**config.mk**
```make
export PLATFORM = ihp-sg13g2
export DESIGN_NAME = date_counter
export DESIGN_NICKNAME = d
export VERILOG_FILES = /design/src/rtl/date_pkg.sv /design/src/rtl/days_in_month.sv /design/src/rtl/date_counter.sv
export SDC_FILE = /design/constraint.sdc
export NUM_CORES = 1
export LEC_CHECK = 0
export BUFFER_PORTS_ARGS = -buffer_cell sg13g2_buf_2
export CAP_MARGIN = 20
export CORE_UTILIZATION = 60
export CTS_CLUSTER_DIAMETER = 150
export DETAILED_ROUTE_END_ITERATION = 10
export GPL_TIMING_DRIVEN = 0
export HOLD_SLACK_MARGIN = 0.05
export PLACE_DENSITY = 0.82
export SYNTH_ARGS = -nofsm -noshare
export SYNTH_HDL_FRONTEND = slang
export SYNTH_SLANG_ARGS = --single-unit
```
**constraint.sdc**
```tcl
create_clock -name clk -period 1.6 [get_ports clk]
set_clock_uncertainty 0.05 [all_clocks]
set_input_delay 0.08 -clock clk [delete_from_list [all_inputs] [get_ports clk]]
set_output_delay 0.08 -clock clk [all_outputs]
set_load 0.1 [all_outputs]
```
**src/rtl/date_pkg.sv**
```systemverilog
// date_pkg: field encodings, edit FSM state/op types and calendar limits for date_counter.
package date_pkg;
  localparam logic [1:0] FLD_DAY   = 2'd0;
  localparam logic [1:0] FLD_MONTH = 2'd1;
  localparam logic [1:0] FLD_YEAR  = 2'd2;
  localparam logic [4:0] DAY_MIN   = 5'd1;
  localparam logic [3:0] MONTH_MAX = 4'd12;
  localparam logic [6:0] YEAR_MAX  = 7'd99;
  typedef logic [0:0] state_t;
  localparam state_t ST_IDLE  = 1'b0;
  localparam state_t ST_ARMED = 1'b1;
  // dir: 1 = plus, 0 = minus
  typedef struct packed {
    logic [1:0] field;
    logic       dir;
  } op_t;
endpackage

```
**src/rtl/days_in_month.sv**
```systemverilog
// days_in_month: number of days in a month (1..12), February follows leap.
module days_in_month (
  input  logic [3:0] month,
  input  logic       leap,
  output logic [4:0] len
);
  always_comb
    len = (month == 4'd2) ? (leap ? 5'd29 : 5'd28) :
          (month == 4'd4 || month == 4'd6 || month == 4'd9 || month == 4'd11) ? 5'd30 : 5'd31;
endmodule

```
**src/rtl/date_counter.sv**
```systemverilog
// date_counter: day/month/year (2000-2099) advanced at midnight, with front-panel +/- editing.
// Leap-year support is compiled in with DATE_LEAP_EN.
module date_counter
  import date_pkg::*;
#(
  parameter logic [6:0] YEAR_RST    = 7'd0,
  parameter logic [1:0] DATE_SCREEN = 2'd1
) (
  input  logic       clk,
  input  logic       reset,
  input  logic       ClkDay,
  input  logic       KeyPlus,
  input  logic       KeyMinus,
  input  logic       EditMode,
  input  logic [2:0] EditPos,
  input  logic [1:0] screen,
  output logic [4:0] day,
  output logic [3:0] month,
  output logic [6:0] year,
  output logic       leap
);
  logic [4:0] r_day;
  logic [3:0] r_month;
  logic [6:0] r_year;
  logic       r_clkday_q;
  state_t     r_state;
  op_t        r_op;
  logic       w_leap, w_ed_leap, w_fall, w_keys_up, w_arm, w_apply, w_last, w_month_bad;
  logic [4:0] w_len, w_ed_len, w_ed_day;
  logic [3:0] w_ed_month;
  logic [6:0] w_ed_year;

`ifdef DATE_LEAP_EN
  assign w_leap    = (r_year[1:0] == 2'd0);
  assign w_ed_leap = (w_ed_year[1:0] == 2'd0);
`else
  assign w_leap    = 1'b0;
  assign w_ed_leap = 1'b0;
`endif

  days_in_month u_len_cur (.month(r_month),    .leap(w_leap),    .len(w_len));
  days_in_month u_len_ed  (.month(w_ed_month), .leap(w_ed_leap), .len(w_ed_len));

  assign w_fall      = r_clkday_q & ~ClkDay;
  assign w_keys_up   = KeyPlus & KeyMinus;
  assign w_arm       = (r_state == ST_IDLE) & EditMode & (screen == DATE_SCREEN) &
                       (EditPos <= 3'd2) & ~w_keys_up;
  assign w_apply     = (r_state == ST_ARMED) & EditMode & w_keys_up;
  assign w_last      = (r_day >= w_len);
  assign w_month_bad = (r_month == 4'd0) | (r_month > MONTH_MAX);

  // Each field wraps on its own; the day is clamped afterwards against the edited month/year.
  always_comb begin
    w_ed_day   = r_day;
    w_ed_month = r_month;
    w_ed_year  = r_year;
    if (r_op.field == FLD_DAY)
      w_ed_day = r_op.dir ? (r_day >= w_len ? DAY_MIN : r_day + 5'd1)
                          : (r_day <= DAY_MIN ? w_len : r_day - 5'd1);
    if (r_op.field == FLD_MONTH)
      w_ed_month = r_op.dir ? (r_month >= MONTH_MAX ? 4'd1 : r_month + 4'd1)
                            : (r_month <= 4'd1 ? MONTH_MAX : r_month - 4'd1);
    if (r_op.field == FLD_YEAR)
      w_ed_year = r_op.dir ? (r_year >= YEAR_MAX ? 7'd0 : r_year + 7'd1)
                           : (r_year == 7'd0 ? YEAR_MAX : r_year - 7'd1);
  end

  always_ff @(posedge clk or negedge reset) begin
    if (!reset) begin
      r_day      <= DAY_MIN;
      r_month    <= 4'd1;
      r_year     <= YEAR_RST;
      r_clkday_q <= 1'b0;
      r_state    <= ST_IDLE;
      r_op       <= '0;
    end else begin
      r_clkday_q <= ClkDay;
      if (!EditMode && w_fall) begin
        r_day <= w_last ? DAY_MIN : r_day + 5'd1;
        if (w_last) r_month <= (r_month >= MONTH_MAX) ? 4'd1 : r_month + 4'd1;
        if (w_last && r_month >= MONTH_MAX) r_year <= (r_year >= YEAR_MAX) ? 7'd0 : r_year + 7'd1;
      end else if (w_apply) begin
        r_day   <= (w_ed_day > w_ed_len) ? w_ed_len : w_ed_day;
        r_month <= w_ed_month;
        r_year  <= w_ed_year;
      end else if (!EditMode && (r_day > w_len || w_month_bad)) begin
        r_day <= (r_day > w_len) ? w_len : r_day;
        if (w_month_bad) r_month <= 4'd1;
      end
      r_state <= w_arm ? ST_ARMED :
                 (r_state == ST_ARMED && (!EditMode || w_keys_up)) ? ST_IDLE : r_state;
      if (w_arm) r_op <= '{field: EditPos[1:0], dir: ~KeyPlus};
    end
  end

  assign day   = r_day;
  assign month = r_month;
  assign year  = r_year;
  assign leap  = w_leap;
endmodule

```
* Word level (Yosys, flattened, before mapping)
Index checks and enable logic that the tools add are counted.
** Storage, ports and cells
- Word-level logic and storage cells :: 106
- Output and inout bits :: 17
- Input port bits :: 11
- Register bits after elaboration :: 21
** Cells by class
- Bitwise logic cells :: 13
- Equal/unequal tests :: 15
- Magnitude comparators :: 9
- Muxes and demuxes :: 31
- Reduce and logical (&&, ||, !) cells :: 25
- Add/sub/neg operators :: 6
** Operators by type and width (count)
- 5-bit 2-to-1 mux :: 11
- 7-bit 2-to-1 mux :: 7
- 4-bit 2-to-1 mux :: 9
- 4-bit by 3-bit equality test with 1-bit output (second input constant) :: 4
- 4-bit equality test (second input constant) :: 4
- 5-bit > comparator :: 2
- 3-bit nonzero test :: 3
- 1-bit bitwise AND :: 8
- 4-bit by 2-bit equality test with 1-bit output (second input constant) :: 2
- 1-bit logical OR :: 8
- 7-bit by 1-bit adder with 7-bit output (second input constant) :: 1
- 7-bit greater-or-equal comparator (second input constant) :: 1
- 7-bit logical NOT :: 1
- 7-bit by 1-bit subtractor with 7-bit output (second input constant) :: 1
- 3-bit AND reduction :: 2
- 2-bit nonzero test :: 3
- 5-bit by 1-bit adder with 5-bit output (second input constant) :: 1
- 5-bit greater-or-equal comparator :: 1
- 5-bit by 1-bit less-or-equal comparator with 1-bit output (second input constant) :: 1
- 5-bit by 1-bit subtractor with 5-bit output (second input constant) :: 1
- 4-bit by 1-bit adder with 4-bit output (second input constant) :: 1
- 2-bit by 1-bit equality test with 1-bit output (second input constant) :: 2
- 4-bit greater-or-equal comparator (second input constant) :: 1
- 4-bit > comparator (second input constant) :: 1
- other kinds (14) :: 23

* Depth between registers and ports, before layout
Gate-level depths: netlist (run 1).
- Depth after elaboration :: 14
- Depth in mapped cells :: 9
- Depth with buffers taken out :: 7

* By module
From an unflattened synthesis (run 1), not the netlist that was laid out.
** Unflattened totals
- Cells, all modules :: 383
- Area, all modules :: 4502.8 um^2
** By module, submodules not included
- date_counter :: area each 4310.5 um^2, cells an instance 361, times used 1
- days_in_month :: area each 96.1 um^2, cells an instance 11, times used 2

* Worst setup path before layout (run 1)
Ideal clock, no wire load.
- Path type :: register -> register
- Start :: reg r_month[2] (netlist: month[2])
- End :: reg r_year[2] (netlist: year[2])
- Buffers on the path :: 2
- Setup slack :: -0.138 ns
- Clock period less this slack :: 1.738 ns
- Arrival time :: 1.567 ns
- Data required time :: 1.429 ns
- Library setup time :: 0.121 ns
- Cell stages (with the launch flop) :: 10
- Path through :: dfrbpq_1 > buf_16 > or2_1 > a221oi_1 > or3_1 > buf_8 > a21o_1 > or3_1 > a22oi_1 > a21o_1
** Between the ends
- Cells in the longest elaborated chain, start to end :: 10
** Ends and longest elaborated chain
- start: declaration :: RTL line date_counter.sv:23 : logic [3:0] r_month;
- start signal: assignment :: RTL line date_counter.sv:80 : if (w_last) r_month <= (r_month >= MONTH_MAX) ? 4'd1 : r_month + 4'd1;
- start signal: assignment :: RTL line date_counter.sv:84 : r_month <= w_ed_month;
- 4-bit by 3-bit equality test with 1-bit output :: RTL line days_in_month.sv:9 : (month == 4'd4 || month == 4'd6 || month == 4'd9 || month == 4'd11) ? 5'd30 : 5'd31;
- 1-bit logical OR (3 in a row) :: RTL line days_in_month.sv:9
- 1-bit 2-to-1 mux :: RTL line days_in_month.sv:9
- 5-bit 2-to-1 mux :: RTL line days_in_month.sv:8 : len = (month == 4'd2) ? (leap ? 5'd29 : 5'd28) :
- 5-bit greater-or-equal comparator :: RTL line date_counter.sv:49 : assign w_last = (r_day >= w_len);
- 1-bit logical AND (*) :: RTL line date_counter.sv:81 : if (w_last && r_month >= MONTH_MAX) r_year <= (r_year >= YEAR_MAX) ? 7'd0 : r_year + 7'd1;
- 2-bit by 1-bit != test with 1-bit output (no source line) (*)
- 3-bit AND reduction (no source line) (*)
- end signal: assignment :: RTL line date_counter.sv:81
- end signal: assignment :: RTL line date_counter.sv:85 : r_year <= w_ed_year;
- end: declaration :: RTL line date_counter.sv:24 : logic [6:0] r_year;
Every way passes the cells marked *; elsewhere a longest branch is shown, timed or not.
A chain may end at the register's enable or synchronous reset.

* Worst setup path after layout (run 1)
- Start :: reg r_month[2] (netlist: month[2])
- End :: reg r_day[0] (netlist: day[0])
** Between the ends
- Cells in the longest elaborated chain, start to end :: 14
** Ends and longest elaborated chain
- 4-bit by 1-bit subtractor with 4-bit output, or another cell as far along :: RTL line date_counter.sv:62 : : (r_month <= 4'd1 ? MONTH_MAX : r_month - 4'd1);
- 4-bit 2-to-1 mux, or another cell as far along :: RTL line date_counter.sv:62
- 4-bit 2-to-1 mux / 1-bit logical OR (equally long branches) :: RTL line date_counter.sv:61, days_in_month.sv:9
- 4-bit 2-to-1 mux / 1-bit logical OR (equally long branches) :: RTL line date_counter.sv:60, days_in_month.sv:9
- 4-bit by 3-bit equality test with 1-bit output / 1-bit 2-to-1 mux (equally long branches) :: RTL line days_in_month.sv:9
- 1-bit logical OR / 5-bit 2-to-1 mux (equally long branches) :: RTL line days_in_month.sv:9, days_in_month.sv:8
- 1-bit logical OR / 5-bit greater-or-equal comparator (equally long branches) :: RTL line days_in_month.sv:9, date_counter.sv:49, date_counter.sv:58
- 1-bit logical OR / 5-bit 2-to-1 mux (equally long branches) :: RTL line days_in_month.sv:9, date_counter.sv:58, date_counter.sv:79
- 1-bit 2-to-1 mux / 5-bit 2-to-1 mux (equally long branches) :: RTL line days_in_month.sv:9, date_counter.sv:58
- 5-bit 2-to-1 mux (on tied branches) :: RTL line days_in_month.sv:8, date_counter.sv:57
- 5-bit > comparator :: RTL line date_counter.sv:83 : r_day <= (w_ed_day > w_ed_len) ? w_ed_len : w_ed_day;
- 5-bit 2-to-1 mux :: RTL line date_counter.sv:83
- 5-bit 2-to-1 mux :: RTL line date_counter.sv:82 : end else if (w_apply) begin
- 5-bit 2-to-1 mux :: RTL line date_counter.sv:78 : if (!EditMode && w_fall) begin
- end signal: assignment :: RTL line date_counter.sv:79 : r_day <= w_last ? DAY_MIN : r_day + 5'd1;
- end signal: assignment :: RTL line date_counter.sv:83
- end signal: assignment :: RTL line date_counter.sv:87 : r_day <= (r_day > w_len) ? w_len : r_day;
- end: declaration :: RTL line date_counter.sv:22 : logic [4:0] r_day;
Several ways; a longest one is shown, not always the timed one. The select of a mux whose other input is x is not followed.

==> flow_metrics.env, run 1 <==
export IMPL_cp_top_family="simple AND/OR/NAND/NOR gates"
export IMPL_drc=0
export IMPL_cts_tree="done"
export IMPL_crit_arrival_ps=1660
export IMPL_stdcell_area_sq_um=5010
export IMPL_path_cells="buf_16 -> or2_1 -> a221oi_1 -> buf_2 -> nor4_2 -> nor4_2 -> nand3b_1 -> a21o_1 -> a221oi_1"
export IMPL_clkSinkCount=21
export IMPL_final_nets=439
export IMPL_total_leakage_power_uw=0.122
export IMPL_dp_hpwl_mm=6.98
export IMPL_via_count=2972
export IMPL_synth_top_cell_by_area="dfrbpq_1"
export IMPL_dieArea_sq_um=13400
export IMPL_synth_area_leaders="dfrbpq_1 26%, o21ai_1 8.3%, a21oi_1 8.1%"
export IMPL_period_needed_ps=1660
export IMPL_finalSetupTns_ps=-64.9
export IMPL_cp_num_buf_inv=2
export IMPL_violations="setup timing"
export IMPL_worst_slack_ps=-64.1
export IMPL_gr_max_usage_layer="Metal2"
export IMPL_ant_nets=0
export IMPL_ys_seq_elements=21
export IMPL_r2r_start="month[2]$_DFFE_PN0P_"
export IMPL_worst_pin_slew_ps=299
export IMPL_end_kind="flip-flop"
export IMPL_numPortBuffers=26
export IMPL_ir_worst_vdd_mv=3.14
export IMPL_num_rows=21
export IMPL_drv_fanout=0
export IMPL_hold_viol=0
export IMPL_syn_num_nets=338
export IMPL_area_growth_pct=27.7
export IMPL_grt_pass1_wl_mm=16.0
export IMPL_grt_total_usage=0.0996
export IMPL_drtPass1Iterations=5
export IMPL_drive_gt1_frac=0.196
export IMPL_yosys_warnings=1
export IMPL_overflow=0
export IMPL_finalWeightedCongestion=0.530
export IMPL_holdPathStages=4
export IMPL_use_metal2=0.257
export IMPL_syn_area_sq_um=3930
export IMPL_path_clk_slew_ps=50
export IMPL_max_freq_ghz=0.601
export IMPL_criticalPathCategory="reg -> reg"
export IMPL_hold_slack_ps=194
export IMPL_crit_slowest_cell="dfrbpq_2"
export IMPL_viasPerCell=6.93
export IMPL_slew_violations=0
export IMPL_grt_setup_unrepaired="true"
export IMPL_grtUsagemetal3=0.150
export IMPL_taps=0
export IMPL_cts_inserted_buffers=5
export IMPL_drt_total_wl_mm=10.7
export IMPL_grtUsagemetal4=0.00597
export IMPL_cp_max_fo=8
export IMPL_initial_core_util=0.617
export IMPL_hold_end="r_op[0]$_DFFE_PN0P_"
export IMPL_antenna_found_initial=0
export IMPL_grt_max_degree=9
export IMPL_status="complete, but fails checks"
export IMPL_core_area_sq_um=6360
export IMPL_syn_area_per_cell_sq_um=12.0
export IMPL_cts_root_buf="buf_4"
export IMPL_grt_pass1_vias=2593
export IMPL_die_width_um=116
export IMPL_clockBufferDepth=2
export IMPL_reg2reg_depth=9
export IMPL_holdCritStartpoint="screen[0]"
export IMPL_finalSetupViolCount=2
export IMPL_period_share=1.04
export IMPL_synthCells=327
export IMPL_hp_class="in -> reg"
export IMPL_critical_path_max_stage_delay_ps=210
export IMPL_die_h_um=116
export IMPL_fill_cells=271
export IMPL_yosysUniqueCellTypes=34
export IMPL_diodes=0
export IMPL_rrSetupSlack_ps=-60
export IMPL_synth_top_area_frac=0.262
export IMPL_cap_violations=0
export IMPL_powerDensity_nw_per_um2=473
export IMPL_dp_slack_ps=-168
export IMPL_multiInputGateArea_sq_um=2640
export IMPL_ys_seq_area_frac=0.262
export IMPL_crit_required_ps=1590
export IMPL_avgRoutedWirePerCell_um=24.9
export IMPL_num_io_pins=28
export IMPL_first_iter_violations=249
export IMPL_regArea_sq_um=1040
export IMPL_placed_area_sq_um=4370
export IMPL_critPathLaunchType="flip-flop"
export IMPL_clk_latency_ps=200
export IMPL_maxSlewHeadroom=0.881
export IMPL_htreeDepth=2
export IMPL_reg2reg_to="day[0]$_DFFE_PN1P_"
-- power breakdown --
group | internal [uW] | switching [uW]
clock | 121 | 138
combinational | 469 | 795
sequential | 802 | 47.1
total | 1390 | 980
-- cell usage after synthesis --
master / instances
a21o_1: 8
buf_2: 6
nor2b_1: 10
nand2_1: 35
nor4_2: 1
a221oi_1: 11
or4_1: 2
buf_4: 2
and2_1: 8
or3_1: 2
a21oi_2: 1
mux2_1: 5
o21ai_1: 36
nor3_2: 1
buf_1: 12
nor3_1: 16
buf_8: 1
tielo: 1
a21oi_1: 35
nor4_1: 3
nand2b_1: 12
buf_16: 1
a22oi_1: 14
nand3_1: 11
nor2b_2: 1
dfrbpq_1: 21
nand3b_1: 2
nor2_1: 32
and3_1: 3
or2_1: 7
inv_1: 15
nor2_2: 4
xnor2_1: 2
nand4_1: 6
-- worst reg2reg max path: stages (launching register included) --
cell	delay [ps]
dfrbpq_2	210
buf_16	80
or2_1	130
a221oi_1	160
buf_2	140
nor4_2	60
nor4_2	210
nand3b_1	180
a21o_1	140
a221oi_1	150
-- final cells by class --
class | instances | area share
inverters | 15 | 0.0163
repair buffers | 96 | 0.193
plain buffers | 20 | 0.0366
clock buffers | 5 | 0.0145
clock inverters | 3 | 0.00326
tie cells | 1 | 0.00145
multi-input cells | 268 | 0.527
flip-flops and latches | 21 | 0.208
-- sequential cells by signal (all words and copies together), names as in the netlist --
| register | flops |
|---|---|
| day | 5 |
| r_op | 3 |
| r_state | 1 |
| year | 7 |
| month | 4 |
| r_clkday_q | 1 |
-- repair_timing --
action / 4_1_cts / 5_1_grt
setup buffers: 6 / 31
gates resized for setup: 15 / 28
hold buffers: 6 / 0
endpoints found under the hold margin: 5 / 0
endpoints found under the setup margin: 16 / 16
pin swaps: 10 / 20
-- stage by stage --
step	utilization	total power (uW)	instances
2_1_floorplan	-	1650	327
5_1_grt	0.788	2490	429
4_1_cts	0.740	2230	400
3_3_place_gp	0.656	1840	353
3_5_place_dp	0.687	1910	380
6_report	0.788	2370	429
-- how the worst max path moves through the flow --
stage,endpoint,start,cells after the start
2_1_floorplan,year[2]$_DFFE_PN0P_,year[3]$_DFFE_PN0P_,8
3_3_place_gp,day[0]$_DFFE_PN1P_,month[2]$_DFFE_PN0P_,9
3_5_place_dp,year[2]$_DFFE_PN0P_,month[2]$_DFFE_PN0P_,10
4_1_cts,day[0]$_DFFE_PN1P_,month[2]$_DFFE_PN0P_,10
5_1_grt,day[0]$_DFFE_PN1P_,month[2]$_DFFE_PN0P_,9
6_report,day[0]$_DFFE_PN1P_,month[2]$_DFFE_PN0P_,9
-- metal layers --
layer / wire length [um] / part of all wire / vias to the layer above
Metal1: - / - / 1375
Metal2: 4760 / 0.45 / 1334
Metal3: 4500 / 0.42 / 259
Metal4: 1380 / 0.13 / 4
Metal5: 16 / 0.0015 / -
-- placed cells by master, fill, tap and decap left out, types with 3 or more instances in the layout --
master / Yosys / final
nor2_2: 4 / 6
nand4_1: 6 / 6
a21oi_1: 35 / 33
or2_1: 7 / 7
buf_4: 2 / 12
nor3_1: 16 / 14
inv_1: 15 / 18
nor2b_1: 10 / 9
a22oi_1: 14 / 14
dfrbpq_1: 21 / 13
nor4_2: 1 / 4
nand2b_1: 12 / 12
dlygate4sd3_1: 0 / 6
nor3_2: 1 / 3
a221oi_1: 11 / 11
o21ai_1: 36 / 36
and2_1: 8 / 7
a21oi_2: 1 / 3
nand3_1: 11 / 11
nor2_1: 32 / 30
a21o_1: 8 / 8
buf_2: 6 / 38
buf_1: 12 / 58
buf_8: 1 / 6
dfrbpq_2: 0 / 8
and3_1: 3 / 3
mux2_1: 5 / 5
nand2_1: 35 / 35
-- logic make-up (layout without fill, tap and decap cells) --
group,Yosys count,count (layout),synth area share
buf+inv,37,139,0.0818
compound gates,105,105,0.273
mux,5,5,0.0231
xor+xnor,2,2,0.00739
simple gates,156,156,0.351
flops,21,21,0.262
other cells,1,1,0.00185
(Power assumes the default switching activity.)
==> run 2, diff against run 1 <==
CORE_UTILIZATION = 55   (was 60)
PLACE_DENSITY = 0.79   (was 0.82)
SKIP_LAST_GASP = 1   (was unset)
clock period = 1.4 ns   (was 1.6 ns; I/O delays follow)
==> run 2 against run 1 <==
  * The flow still finishes with violations (setup timing)
  * Maximum frequency is 3.8% higher
  * First-iteration DRC count up 9.2%
  * Via count increased by 0.57%
  * Sequential share of layout area fell by 0.72 points
  * Design area grew 4.3%
  * Largest cell class unchanged
==> flow_metrics.env, run 2 (synthesis results as in run 1) <==
export IMPL_post_route_util=0.784
export IMPL_diodes=0
export IMPL_cp_max_fo=3
export IMPL_clkSinkCount=21
export IMPL_layout_commonest_cell="buf_1"
export IMPL_path_clk_slew_ps=60
export IMPL_crit_start="month[2]$_DFFE_PN0P_"
export IMPL_total_leakage_power_uw=0.130
export IMPL_cts_inserted_buffers=5
export IMPL_reg2reg_to="day[0]$_DFFE_PN1P_"
export IMPL_max_freq_ghz=0.624
export IMPL_crit_path_end="day[0]$_DFFE_PN1P_"
export IMPL_placed_area_sq_um=4420
export IMPL_drt_total_wl_mm=11.3
export IMPL_initial_core_util=0.589
export IMPL_die_h_um=119
export IMPL_clk_latency_ps=200
export IMPL_crit_arrival_ps=1590
export IMPL_finalPower_uw=2830
export IMPL_powerDensity_nw_per_um2=542
export IMPL_first_iter_violations=272
export IMPL_numPortBuffers=26
export IMPL_period_share=1.15
export IMPL_dp_hpwl_mm=7.19
export IMPL_dp_slack_ps=-425
export IMPL_worst_pin_slew_ps=325
export IMPL_drv_fanout=0
export IMPL_area_growth_pct=33.2
export IMPL_grt_pass1_wl_mm=17.1
export IMPL_overflow=0
export IMPL_rrSetupSlack_ps=-200
export IMPL_grt_pass1_vias=2835
export IMPL_cap_violations=0
export IMPL_drive_gt1_frac=0.247
export IMPL_avgRoutedWirePerCell_um=26.4
export IMPL_critPathLaunchType="flip-flop"
export IMPL_ant_nets=0
export IMPL_status="complete, but fails checks"
export IMPL_criticalPathCategory="reg -> reg"
export IMPL_drtPass1Iterations=4
export IMPL_viasPerCell=6.95
export IMPL_core_area_sq_um=6670
export IMPL_drc=0
export IMPL_ir_worst_vdd_mv=4.64
export IMPL_final_nets=440
export IMPL_die_width_um=119
export IMPL_maxSlewHeadroom=0.870
export IMPL_grt_total_usage=0.104
export IMPL_via_count=2989
export IMPL_period_needed_ps=1600
export IMPL_cts_tree="done"
export IMPL_clockBufferDepth=2
export IMPL_violations="setup timing"
export IMPL_htreeDepth=2
export IMPL_largest_register_ffs=7
export IMPL_antenna_found_initial=0
export IMPL_grt_setup_unrepaired="true"
export IMPL_worst_slack_ps=-203
export IMPL_final_cell_mix="50 x buf_1, 38 x buf_2, 36 x o21ai_1"
export IMPL_num_rows=21
export IMPL_hold_viol=0
export IMPL_finalSetupViolCount=16
export IMPL_slew_violations=0
export IMPL_taps=0
export IMPL_cts_root_buf="buf_4"
export IMPL_r2r_start="month[2]$_DFFE_PN0P_"
export IMPL_end_kind="flip-flop"
export IMPL_crit_required_ps=1380
export IMPL_grt_max_degree=9
export IMPL_placedCellCount=381
export IMPL_finalWeightedCongestion=0.523
export IMPL_stdcell_area_sq_um=5230
export IMPL_fin_cells=430
export IMPL_reg2reg_depth=9
export IMPL_hp_class="in -> async"
export IMPL_num_io_pins=28
export IMPL_dieArea_sq_um=14300
## run 2: cell count changes in the layout (fill, tap and decap cells not counted), moves of 4 or more
cell / delta
buf_8: +11
buf_1: -8
dfrbpq_1: -4
dfrbpq_2: +4
nand2_1: -4
nand2_2: +4
## run 2: worst min path at each step
stage          slack (ps)                   end
2_1_floorplan          50  r_clkday_q$_DFF_PN0_
3_3_place_gp          120  r_clkday_q$_DFF_PN0_
3_5_place_dp          120  r_clkday_q$_DFF_PN0_
4_1_cts               170   r_op[0]$_DFFE_PN0P_
5_1_grt               160  month[3]$_DFFE_PN0P_
6_report              140  month[3]$_DFFE_PN0P_
## run 2: where the power goes
group / switching, uW / internal (uW) / total (uW)
Sequential: 52.3 / 919 / 971
Combinational: 942 / 616 / 1560
Clock: 164 / 139 / 303
Total: 1160 / 1670 / 2830
## run 2: through the flow
step           hold WS [ps]  setup TNS, ps
2_1_floorplan          52.2           -671
3_3_place_gp            117           -774
3_5_place_dp            122          -4320
4_1_cts                 168          -1050
5_1_grt                 156          -2780
6_report                139          -1590
## run 2: critical path: stages (launching register included)
cell	delay, ps
dfrbpq_2	200
buf_8	80
or2_1	130
a221oi_1	160
buf_2	130
nor4_2	50
nor4_2	180
nand3b_1	150
a21o_1	140
a221oi_1	170
## run 2: cell type report
class,count,area (sq um)
Clock inverter,3,16.3
Sequential cell,21,1050
Clock buffer,5,72.6
Timing Repair Buffer,97,1090
Fill cell,293,1440
Buffer,20,240
Tie cell,1,7.26
Inverter,15,81.6
Multi-Input combinational cell,268,2680
## run 2: what timing repair did
item                                    in CTS  in global routing
setup buffers                               29                 13
gates resized for setup                     41                 23
hold buffers                                 6                  0
pin swaps                                   21                 25
endpoints found under the setup margin      16                 16
endpoints found under the hold margin        5                  0
## run 2: per-layer routing
layer   track usage  up-vias  wire length, um
Metal3        0.160      241             4810
Metal5            0        -               60
Metal2        0.251     1345             4860
Metal4       0.0183       23             1610
Metal1            -     1380                -
